**src/rtl/cpu_bus_frontend.sv**
```systemverilog
// cpu_bus_frontend: CPU-side front end of the cache.
// Generates phi2, demultiplexes the 65816 bank byte, and issues 24-bit requests
// over a valid/ready handshake. phi2 is stretched high while a request is outstanding.
// Optional macro STRETCH_TIMEOUT_EN bounds the stretch to MAX_STRETCH cycles
// and adds the o_timeout pulse output.
module cpu_bus_frontend #(
  parameter int PHI2_HALF   = 8,
  parameter int MAX_STRETCH = 64
) (
  input  logic        i_fpga,
  input  logic        i_reset,
  input  logic [15:0] i_a,
  input  logic [7:0]  i_d,
  input  logic        i_rwb,
  input  logic        i_vda,
  input  logic        i_vpa,
  output logic        o_phi2,
  output logic [7:0]  o_d_out,
  output logic        o_d_oe,
  output logic        o_req_valid,
  input  logic        i_req_ready,
  output logic [23:0] o_req_addr,
  output logic        o_req_we,
  output logic [7:0]  o_req_wdata,
  input  logic        i_rsp_valid,
  input  logic [7:0]  i_rsp_data
`ifdef STRETCH_TIMEOUT_EN
  ,
  output logic        o_timeout
`endif
);

  typedef enum logic [1:0] {LOW, HIGH, STRETCH, HOLD} state_t;

  localparam int CW = (PHI2_HALF > 2) ? $clog2(PHI2_HALF) : 2;
  localparam logic [CW-1:0] LAST_CNT  = CW'(PHI2_HALF - 1);
  localparam logic [CW-1:0] WDATA_CNT = CW'(PHI2_HALF - 2);

  // Reject parameter values the phase sequencing cannot honour.
  if (PHI2_HALF < 3) begin : g_badHalf
    $error("PHI2_HALF must be at least 3");
  end
  if (MAX_STRETCH < 2) begin : g_badStretch
    $error("MAX_STRETCH must be at least 2");
  end

  state_t          r_state;
  logic [CW-1:0]   r_cnt;
  logic            r_reqValid;
  logic [23:0]     r_reqAddr;
  logic            r_reqWe;
  logic [7:0]      r_reqWdata;
  logic            r_act;
  logic            r_pendRd;
  logic [7:0]      r_dOut;
  logic            r_dataLatched;

  state_t          w_nextState;
  logic [CW-1:0]   w_nextCnt;
  logic            w_lastCnt;
  logic            w_accept;
  logic            w_rdOpen;
  logic            w_rspHit;
  logic            w_pendNext;
  logic            w_busy;
  logic            w_enterLow;
  logic            w_timeoutHit;

  // A read is open once accepted (or in the accepting cycle) until its response.
  assign w_lastCnt  = (r_cnt == LAST_CNT);
  assign w_accept   = r_reqValid & i_req_ready;
  assign w_rdOpen   = r_pendRd | (w_accept & ~r_reqWe);
  assign w_rspHit   = i_rsp_valid & w_rdOpen;
  assign w_pendNext = w_rdOpen & ~i_rsp_valid;
  assign w_busy     = (r_reqValid & ~i_req_ready) | w_pendNext;
  assign w_enterLow = (w_nextState == LOW) && (r_state != LOW);

`ifdef STRETCH_TIMEOUT_EN
  localparam int SW = (MAX_STRETCH > 2) ? $clog2(MAX_STRETCH) : 1;
  localparam logic [SW-1:0] STRETCH_LAST = SW'(MAX_STRETCH - 1);

  logic [SW-1:0] r_stretchCnt;
  logic          r_timeout;

  assign w_timeoutHit = (r_state == STRETCH) && w_busy && (r_stretchCnt == STRETCH_LAST);
  assign o_timeout    = r_timeout;

  // Count stretch cycles from STRETCH entry and flag the cycle the limit is reached.
  always_ff @(posedge i_fpga) begin
    if (i_reset || (r_state != STRETCH)) begin
      r_stretchCnt <= '0;
    end else begin
      r_stretchCnt <= r_stretchCnt + SW'(1);
    end
    r_timeout <= i_reset ? 1'b0 : w_timeoutHit;
  end
`else
  assign w_timeoutHit = 1'b0;
`endif

  // Phase state and phase counter register.
  always_ff @(posedge i_fpga) begin
    if (i_reset) begin
      r_state <= LOW;
      r_cnt   <= '0;
    end else begin
      r_state <= w_nextState;
      r_cnt   <= w_nextCnt;
    end
  end

  // Phase sequencing: fixed LOW/HIGH halves, stretched while the cache is still busy.
  always_comb begin
    w_nextState = r_state;
    w_nextCnt   = r_cnt;
    unique case (r_state)
      LOW: begin
        if (w_lastCnt) begin
          w_nextState = HIGH;
          w_nextCnt   = '0;
        end else begin
          w_nextCnt = r_cnt + CW'(1);
        end
      end
      HIGH: begin
        if (w_lastCnt) begin
          w_nextCnt = '0;
          // Data arriving in the last HIGH cycle still gets a HOLD cycle of setup.
          if (w_busy) begin
            w_nextState = STRETCH;
          end else if (w_rspHit) begin
            w_nextState = HOLD;
          end else begin
            w_nextState = LOW;
          end
        end else begin
          w_nextCnt = r_cnt + CW'(1);
        end
      end
      STRETCH: begin
        if (!w_busy || w_timeoutHit) begin
          w_nextState = HOLD;
        end
      end
      HOLD: begin
        w_nextState = LOW;
        w_nextCnt   = '0;
      end
      default: begin
        w_nextState = LOW;
        w_nextCnt   = '0;
      end
    endcase
  end

  // Request, handshake and read-data registers.
  always_ff @(posedge i_fpga) begin
    if (i_reset) begin
      r_reqValid    <= 1'b0;
      r_reqAddr     <= '0;
      r_reqWe       <= 1'b0;
      r_reqWdata    <= '0;
      r_act         <= 1'b0;
      r_pendRd      <= 1'b0;
      r_dOut        <= '0;
      r_dataLatched <= 1'b0;
    end else begin
      if ((r_state == LOW) && w_lastCnt) begin
        r_reqAddr  <= {i_d, i_a};
        r_reqWe    <= ~i_rwb;
        r_act      <= i_vda | i_vpa;
        r_reqValid <= (i_vda | i_vpa) & i_rwb;
      end
      if ((r_state == HIGH) && (r_cnt == WDATA_CNT) && r_act && r_reqWe && !r_reqValid) begin
        r_reqWdata <= i_d;
        r_reqValid <= 1'b1;
      end
      if (w_accept) begin
        r_reqValid <= 1'b0;
      end
      r_pendRd <= w_pendNext;
      if (w_rspHit) begin
        r_dOut        <= i_rsp_data;
        r_dataLatched <= 1'b1;
      end
      if (w_enterLow) begin
        r_dataLatched <= 1'b0;
      end
      if (w_timeoutHit) begin
        r_reqValid <= 1'b0;
        r_pendRd   <= 1'b0;
        if (!r_reqWe) begin
          r_dOut        <= 8'hFF;
          r_dataLatched <= 1'b1;
        end
      end
    end
  end

  assign o_phi2      = (r_state != LOW);
  assign o_d_out     = r_dOut;
  assign o_d_oe      = o_phi2 & r_act & ~r_reqWe & r_dataLatched;
  assign o_req_valid = r_reqValid;
  assign o_req_addr  = r_reqAddr;
  assign o_req_we    = r_reqWe;
  assign o_req_wdata = r_reqWdata;

endmodule

```
**config.mk**
```make
export PLATFORM = asap7
export DESIGN_NAME = cpu_bus_frontend
export DESIGN_NICKNAME = d
export VERILOG_FILES = /design/src/rtl/cpu_bus_frontend.sv
export SDC_FILE = /design/constraint.sdc
export NUM_CORES = 1
export LEC_CHECK = 0
export ABC_AREA = 1
export BUFFER_PORTS_ARGS = -buffer_cell BUFx3_ASAP7_75t_R
export CAP_MARGIN = 20
export CORE_UTILIZATION = 33
export CORNER = BC
export DETAILED_ROUTE_END_ITERATION = 8
export GPL_ROUTABILITY_DRIVEN = 0
export GPL_TIMING_DRIVEN = 0
export SLEW_MARGIN = 20
export SYNTH_ARGS = -nofsm -noshare
export SYNTH_HDL_FRONTEND = slang
export SYNTH_SLANG_ARGS = --single-unit
```
**constraint.sdc**
```tcl
# times in ps, capacitances in fF
create_clock -name i_fpga -period 190 [get_ports i_fpga]
set_input_delay 0 -clock i_fpga [delete_from_list [all_inputs] [get_ports i_fpga]]
set_output_delay 0 -clock i_fpga [all_outputs]
set_load 2 [all_outputs]
```
### Word level (Yosys, flattened, before mapping)

Index checks and enable logic that the tools add are counted.

| cells by class | value |
|---|---|
| add/sub/neg operators | 1 |
| multiply operators | 0 |
| divide/modulo/power cells | 0 |
| $lt $le $gt $ge | 0 |
| equal/unequal tests | 5 |
| shift-type cells | 0 |
| muxes and demuxes | 10 |
| bitwise gates (word level) | 16 |
| reductions and logical operators | 15 |

Operators with widths:

| operator | count |
|---|---|
| 2-to-1 mux 2 bit | 5 |
| AND 1 bit | 9 |
| case mux 2 bit (4 select lines) | 1 |
| equality test 3 bit (second input constant) | 2 |
| logical AND 1 bit | 6 |
| case mux 3 bit (2 select lines) | 1 |
| nonzero test 2 bit | 3 |
| OR reduction 2 bit | 3 |
| equality test 2 bit (second input constant) | 2 |
| logical NOT 2 bit | 2 |
| NOT 1 bit | 4 |
| adder 3 x 1 -> 3 bit (second input constant) | 1 |
| 2-to-1 mux 3 bit | 1 |
| OR 1 bit | 3 |
| equality test 2 x 1 -> 1 bit (second input constant) | 1 |
| 2-to-1 mux 1 bit | 2 |
| logical NOT 1 bit | 1 |

| storage, ports and cells | value |
|---|---|
| bits in registers | 50 |
| bits in latches | 0 |
| bits in writable memories | 0 |
| bits in read-only memories | 0 |
| input port bits | 39 |
| output and inout port bits | 44 |
| word-level logic and storage cells | 57 |
| memories kept | 0 |

### Depth between registers and ports, before layout

Gate-level depths: netlist of the first run.

| depth | value |
|---|---|
| depth in word-level cells | 11 |
| depth in mapped cells | 7 |
| depth with buffers taken out | 7 |

### Worst setup path after synthesis of the first run

Ideal clock, no wire load.

| path | value |
|---|---|
| kind | register to register |
| start | register r_cnt[0] |
| end | register r_act |
| setup time | 15.1 ps |
| arrival time | 153.8 ps |
| data required time | 174.9 ps |
| setup slack | 21.1 ps |
| cell stages (with the launch flop) | 8 |
| buffers on the path | 1 |
| clock period less this slack | 168.9 ps |
| cell sequence | DFFHQNx1 -> NOR2x2 -> NAND2x2 -> INVx3 -> NAND2x2 -> BUFx6f -> AO21x1 -> AND2x2 |

| on the way | value |
|---|---|
| word-level cells in the longest chain between the ends | 2 |

RTL lines:

| element | line | text |
|---|---|---|
| from (decl) | 48 | `logic [CW-1:0] r_cnt;` |
| from (signal assigned) | 108 | `r_cnt <= w_nextCnt;` |
| equality test 3 bit | 70 | `assign w_lastCnt = (r_cnt == LAST_CNT);` |
| logical AND 1 bit | 168 | `if ((r_state == LOW) && w_lastCnt) begin` |
| to (signal assigned) | 171 | `r_act <= i_vda \| i_vpa;` |
| to (decl) | 53 | `logic r_act;` |

Every way passes these cells.
A chain may end at the register's enable or synchronous reset.

### Worst setup path in the final report of the first run

| path | value |
|---|---|
| start | register r_reqValid, in the netlist o_req_valid |
| end | register r_dOut[0], in the netlist o_d_out[0] |

| on the way | value |
|---|---|
| word-level cells in the longest chain between the ends | 4 |

RTL lines:

| element | line | text |
|---|---|---|
| from (decl) | 49 | `logic r_reqValid;` |
| from (signal assigned) | 172 | `r_reqValid <= (i_vda \| i_vpa) & i_rwb;` |
| AND 1 bit | 71 | `assign w_accept = r_reqValid & i_req_ready;` |
| AND 1 bit | 72 | `assign w_rdOpen = r_pendRd \| (w_accept & ~r_reqWe);` |
| OR 1 bit | 72 |  |
| AND 1 bit | 73 | `assign w_rspHit = i_rsp_valid & w_rdOpen;` |
| to (signal assigned) | 183 | `r_dOut <= i_rsp_data;` |
| to (decl) | 55 | `logic [7:0] r_dOut;` |

Every way passes these cells.

==> run metrics, run 1 <==
worst-margin pin slew 50.1 ps; dominant cell type by area after synthesis DFFHQNx1; FF-to-FF path depth 7; ys flop type DFFHQNx1; root buf cell BUFx2; die height 11.9 µm; CP endpoint kind register; Min-Delay Path Class input pin to register; drt initial violations 47; Pwr Density 14,000 nW/µm²; slowest cell on the critical path DFFHQNx2; Layout area overhead 58.6%; overall power 723 µW; DRC 0; Synth area leaders DFFHQNx1, AOI21x1, OA211x2; crit path max fanout 10; Post-synth top cells INVx1, DFFHQNx1, NAND2x1; YS warnings 1; Core ar. 96.1 µm²; peak supply drop 4.44 mV; dpl ws 9.23 ps; largest net degree at the start of global routing 15; asr flop ratio synth 0%; IO Pins 83; r2r endpoint o_d_out[0]; Num CTS Buffers 5; Yosys reg bits 50; Max Buffers Root-to-Sink 2; Seq/Total Area, Yosys 44.9%; DP HPWL 524 µm; max-cap violations 0; Syn Area/Cell 0.129 µm²; H-tree depth 2; clock transition at the registers of the reported paths 33 ps; outcome finished, final reports clean; CP bufs+invs 3; skew final 3.76 ps; GRT Total Usage 6.79%; Critical R2R Launch o_req_valid; row cnt 36; max incr delay on CP 53 ps; most common cell in the synthesized netlist INVx1; first-pass GRT wire length 1240 µm; WP depth 7; Seq pwr share 55.8%; Startpoint Class register; flop-to-flop setup slack 9 ps; DRT M2 WL 304 µm; delay-heaviest family, CP flip-flops; clk sinks 50; Syn Nets 290; Critical Path AT 217 ps; Req. time, crit path 225 ps; post-route clock period utilization 95.4%; Synth top area share 44.9%; kind of critical path register to register; Diodes inserted 0; Static Leak 34.9 nW; hold_ws 1.56 ps; critical path endpoint o_d_out[0]; Fmax 5520 MHz; max-slew violations 0; crit-path cells INVx4 -> NAND2x2 -> OAI21x1 -> NAND2x2 -> BUFx6f -> OA21x2 -> BUFx2; P_sw 176 µW; drt via density 5.25; Logic pwr share 16.0%; first drt pass iteration count 3; final wirelength 778 µm; M4 Wirelength 71 µm; critical path launch point o_req_valid; GRT Residual Overflow 0; die width 11.9 µm; Final #Nets 503; Tmin final 181 ps; setup TNS 0 ps; endpoints failing setup 0; routed wl M3 363 µm; worst setup margin 8.75 ps; P_int 546 µW; switching share of power 24.4%; Slew HR 84.4%; share of layout cells above drive strength 1 57.8%; DR WL/cell 1.45 µm; Layout fillers 494; die area 142 µm²; Initial Utilization 33.8%; end-of-flow core utilization 53.7%; ANT nets after route 0; Synth Instances 251; Synth Cell Area 32.5 µm²; Crit path top cell by count NAND2x2; vias in the first global route 2,833; Hold Fails Final Rpt 0; distinct cell type count after synthesis 23; CTS tree built; total number of vias 2,821; clock power share 28.2%; RSZ-0062 raised after global routing no; IO buf count 81; Worst-Skew Late Latency 42 ps
==> power by group through the flow <==
stage	combinational (mW)	sequential, mW	clock (mW)
floorplan	0.0314	0.419	0
global placement	0.0633	0.419	0
detailed placement	0.0635	0.419	0
CTS	0.105	0.403	0.206
global route	0.121	0.404	0.215
finish	0.116	0.404	0.203
==> registers in the layout, summed over array words and instances, names as in the netlist <==
name           flops
o_req_addr        24
r_state            2
r_pendRd           1
o_req_valid        1
r_act              1
o_d_out            8
o_req_wdata        8
r_cnt              3
o_req_we           1
r_dataLatched      1
==> routing by layer <==
metal | up-vias | part of all wire (%) | GRT usage (%)
M1 | 1214 | - | -
M2 | 1437 | 39 | 14.4
M3 | 130 | 47 | 13.5
M4 | 40 | 9.1 | 3.24
M5 | 0 | 5.0 | 2.07
M6 | 0 | 0 | 0
M7 | - | 0 | 0
==> per-stage QoR <==
stage | instance area, µm² | std cells
2_1_floorplan | 32.5 | 251
3_3_place_gp | 41.7 | 404
3_5_place_dp | 41.7 | 404
4_1_cts | 49.8 | 513
5_1_grt | 51.5 | 537
6_report | 51.5 | 537
==> how the worst min path moves through the flow <==
stage	cells past startpoint	startpoint	slack, ps	to
CTS	4	i_req_ready	-24	o_req_valid
detailed placement	3	i_d[1]	15	o_req_wdata[1]
global route	4	i_d[4]	0.3	o_req_addr[20]
floorplan	2	i_d[0]	2	o_req_wdata[0]
global placement	3	i_d[0]	14	o_req_wdata[0]
finish	6	i_req_ready	2	r_dataLatched
==> area by class of cell <==
| type | instances | area (µm²) | share of cell area (%) |
|---|---|---|---|
| well taps | 72 | 2.10 | 4.07 |
| multi-input cells | 126 | 13.4 | 26.1 |
| inverters | 63 | 2.86 | 5.54 |
| clock buffers | 8 | 0.714 | 1.39 |
| flip-flops and latches | 50 | 14.6 | 28.3 |
| repair buffers | 206 | 16.2 | 31.4 |
| plain buffers | 12 | 1.63 | 3.17 |
==> placed cells by master, fill, tap and decap left out <==
master	count
INVx4	1
OA211x2	25
OA21x2	3
BUFx3	84
AND3x1	3
AO32x1	1
DFFHQNx1	48
OR3x1	1
AND2x2	4
BUFx2	134
NAND2x1	30
DFFHQNx2	2
NOR2x2	1
AND4x1	2
AO21x1	5
OAI21x1	17
INVx3	2
AOI21x1	25
NOR2x1	4
AND2x4	1
INVx1	60
BUFx4f	3
NAND2x2	4
BUFx6f	2
BUFx12f	3
==> timing repair <==
| item | in CTS | in global routing |
|---|---|---|
| hold buffers | 101 | 24 |
| setup buffers | 0 | 0 |
| resized for setup | 0 | 2 |
| setup endpoints to repair | 0 | 2 |
| endpoints found under the hold margin | 48 | 22 |
==> worst register-to-register path, delay by kind of cell (launching register included) <==
family | cells | stage delay, ps
flip-flops | 1 | 53
AO/OA/AOI/OAI | 2 | 36
AND/OR/NAND/NOR | 2 | 38
buffers and inverters | 3 | 48
==> logic make-up after synthesis <==
logic type | share of synthesized area, %
AO/OA/AOI/OAI | 26.7
buffers and inverters | 13.8
flip-flops | 44.9
AND/OR/NAND/NOR | 14.6
No activity file was read; power rests on OpenSTA's default activity.
==> run 2, diff against run 1 <==
--- a/config.mk
+++ b/config.mk
@@ -8,11 +8,13 @@
 export ABC_AREA = 1
 export BUFFER_PORTS_ARGS = -buffer_cell BUFx3_ASAP7_75t_R
 export CAP_MARGIN = 20
+export CORE_MARGIN = 1
 export CORE_UTILIZATION = 33
 export CORNER = BC
 export DETAILED_ROUTE_END_ITERATION = 8
 export GPL_ROUTABILITY_DRIVEN = 0
 export GPL_TIMING_DRIVEN = 0
+export REMOVE_ABC_BUFFERS = 1
 export SLEW_MARGIN = 20
 export SYNTH_ARGS = -nofsm -noshare
 export SYNTH_HDL_FRONTEND = slang
==> run metrics, run 2 (synthesis results as in run 1) <==
crit path max fanout 14 (+4); peak supply drop 4.83 mV (+8.7%); Pwr Density 14,500 nW/µm² (+3.4%); Diodes inserted 0 (unchanged); flop-to-flop setup slack 7 ps (about the same); commonest non-fill, non-tap cell in the layout BUFx2; Placed Area 40.2 µm² (-3.7%); endpoints failing setup 0 (unchanged); GRT Total Usage 6.67% (-0.12 points); share of layout cells above drive strength 1 57.0% (-0.86 points); Seq pwr share 55.0% (-0.8 points); Num CTS Buffers 5 (unchanged); clock transition at the registers of the reported paths 34 ps (about the same); clk sinks 50 (unchanged); Initial Utilization 33.8% (unchanged); DP HPWL 437 µm (-17%); kind of critical path register to register; Startpoint Class register; root buf cell BUFx2; post-route clock period utilization 96.2% (+0.79 points); Req. time, crit path 233 ps (+8 ps); P_sw 173 µW (-1.7%); die width 11.9 µm (unchanged); first-pass GRT wire length 1230 µm (-0.89%); die area 142 µm² (unchanged); RSZ-0062 raised after global routing no; worst-margin pin slew 155 ps (+105 ps); setup TNS 0 ps (unchanged); Critical Path AT 226 ps (+9 ps); drt initial violations 49 (+4.3%); first drt pass iteration count 3 (unchanged); Logic pwr share 15.2% (-0.8 points); DR WL/cell 1.49 µm (+2.6%); vias in the first global route 2,823 (-0.35%); row cnt 36 (unchanged); H-tree depth 2 (unchanged); max-slew violations 0 (unchanged); CTS tree built; IO Pins 83 (unchanged); Worst-Skew Late Latency 42 ps (about the same); outcome finished, final reports clean; clock power share 29.8% (+1.6 points); Max Buffers Root-to-Sink 2 (unchanged); largest net degree at the start of global routing 46 (+31); total number of vias 2,866 (+1.6%); switching share of power 23.6% (-0.79 points); Layout fillers 515 (+4.3%); Tmin final 183 ps (+1.50 ps); Fmax 5470 MHz (-0.82%); die height 11.9 µm (unchanged); CP endpoint kind register; Static Leak 33.3 nW (-4.4%); most frequent cells in the layout BUFx2, BUFx3, INVx1, DFFHQNx1, NAND2x1; drt via density 5.41 (+2.9%); Hold Fails Final Rpt 0 (unchanged); final wirelength 788 µm (+1.3%); IO buf count 82 (+1.2%); skew final 3.49 ps (-0.268 ps); Min-Delay Path Class input pin to register; Slew HR 51.4% (-33 points); DRC 0 (unchanged); max-cap violations 0 (unchanged); Layout area overhead 55.8%; GRT Residual Overflow 0 (unchanged); design area 50.6 µm² (-1.8%); hold_ws 1.76 ps (+0.202 ps); P_int 561 µW (+2.7%); Final #Nets 496 (-1.4%); max reg flops 24 (unchanged); ANT nets after route 0 (unchanged); Core ar. 96.1 µm² (unchanged)
## run 2: changes by cell type in the layout (fill, tap and decap cells not counted), sizes merged
cell | before | now
NAND2 | 34 | 37
BUF | 226 | 216
## run 2: power groups by stage
stage                     combinational [mW]  sequential, mW  clock (mW)
after floorplan                       0.0292           0.419           0
after global placement                0.0629           0.419           0
after detailed placement              0.0617           0.419           0
after CTS                              0.102           0.404       0.223
after global routing                   0.116           0.404       0.233
final                                  0.112           0.404       0.219
## run 2: critical path, stage by stage, from the launching register on
cell and delay (ps):
DFFHQNx2 54, NOR2x2 16, NAND2x2 12, INVx3 13
NAND2x2 35, NAND2x1 10, OA211x2 27, BUFx2 15
## run 2: stage by stage
step / util (%) / power, mW / instances / worst slack (ps)
after floorplan: - / 0.448 / 239 / -29.1
after global placement: 41.8 / 0.482 / 393 / -50.6
after detailed placement: 41.8 / 0.481 / 393 / -49.2
after CTS: 50.7 / 0.729 / 505 / 3.20
after global routing: 52.7 / 0.753 / 530 / 1.72
final: 52.7 / 0.734 / 530 / 7.25
## run 2: worst paths after layout
path,start,endpoint,cells past startpoint
max,r_cnt[0],o_req_addr[8],7
max reg2reg,r_cnt[0],o_req_addr[8],7
min,i_req_ready,r_dataLatched,6
min reg2reg,o_d_out[3],o_d_out[3],1
## run 2: repair_timing
action,in CTS,in global routing
cloned,2,1
setup endpoints to repair,28,16
gates resized for setup,3,0
hold buffers,102,20
endpoints found under the hold margin,48,12
pin swaps,0,2
setup buffers,0,4
## run 2: cell type report
| class | instances | area [µm²] | share of cell area [%] |
|---|---|---|---|
| Clock buffer | 8 | 0.787 | 1.55 |
| Inverter | 63 | 2.87 | 5.67 |
| Multi-Input combinational cell | 129 | 13.8 | 27.3 |
| Sequential cell | 50 | 14.6 | 28.8 |
| Tap cell | 72 | 2.10 | 4.15 |
| Timing Repair Buffer | 208 | 16.5 | 32.5 |
## run 2: per-layer routing
layer  GRT usage [%]  vias up  wire length, µm
M1                 -     1203                -
M2              13.7     1479              300
M3              13.8      137              383
M4              2.83       47               69
M5              2.19        0               36
M6                 0        0                0
M7                 0        -                0
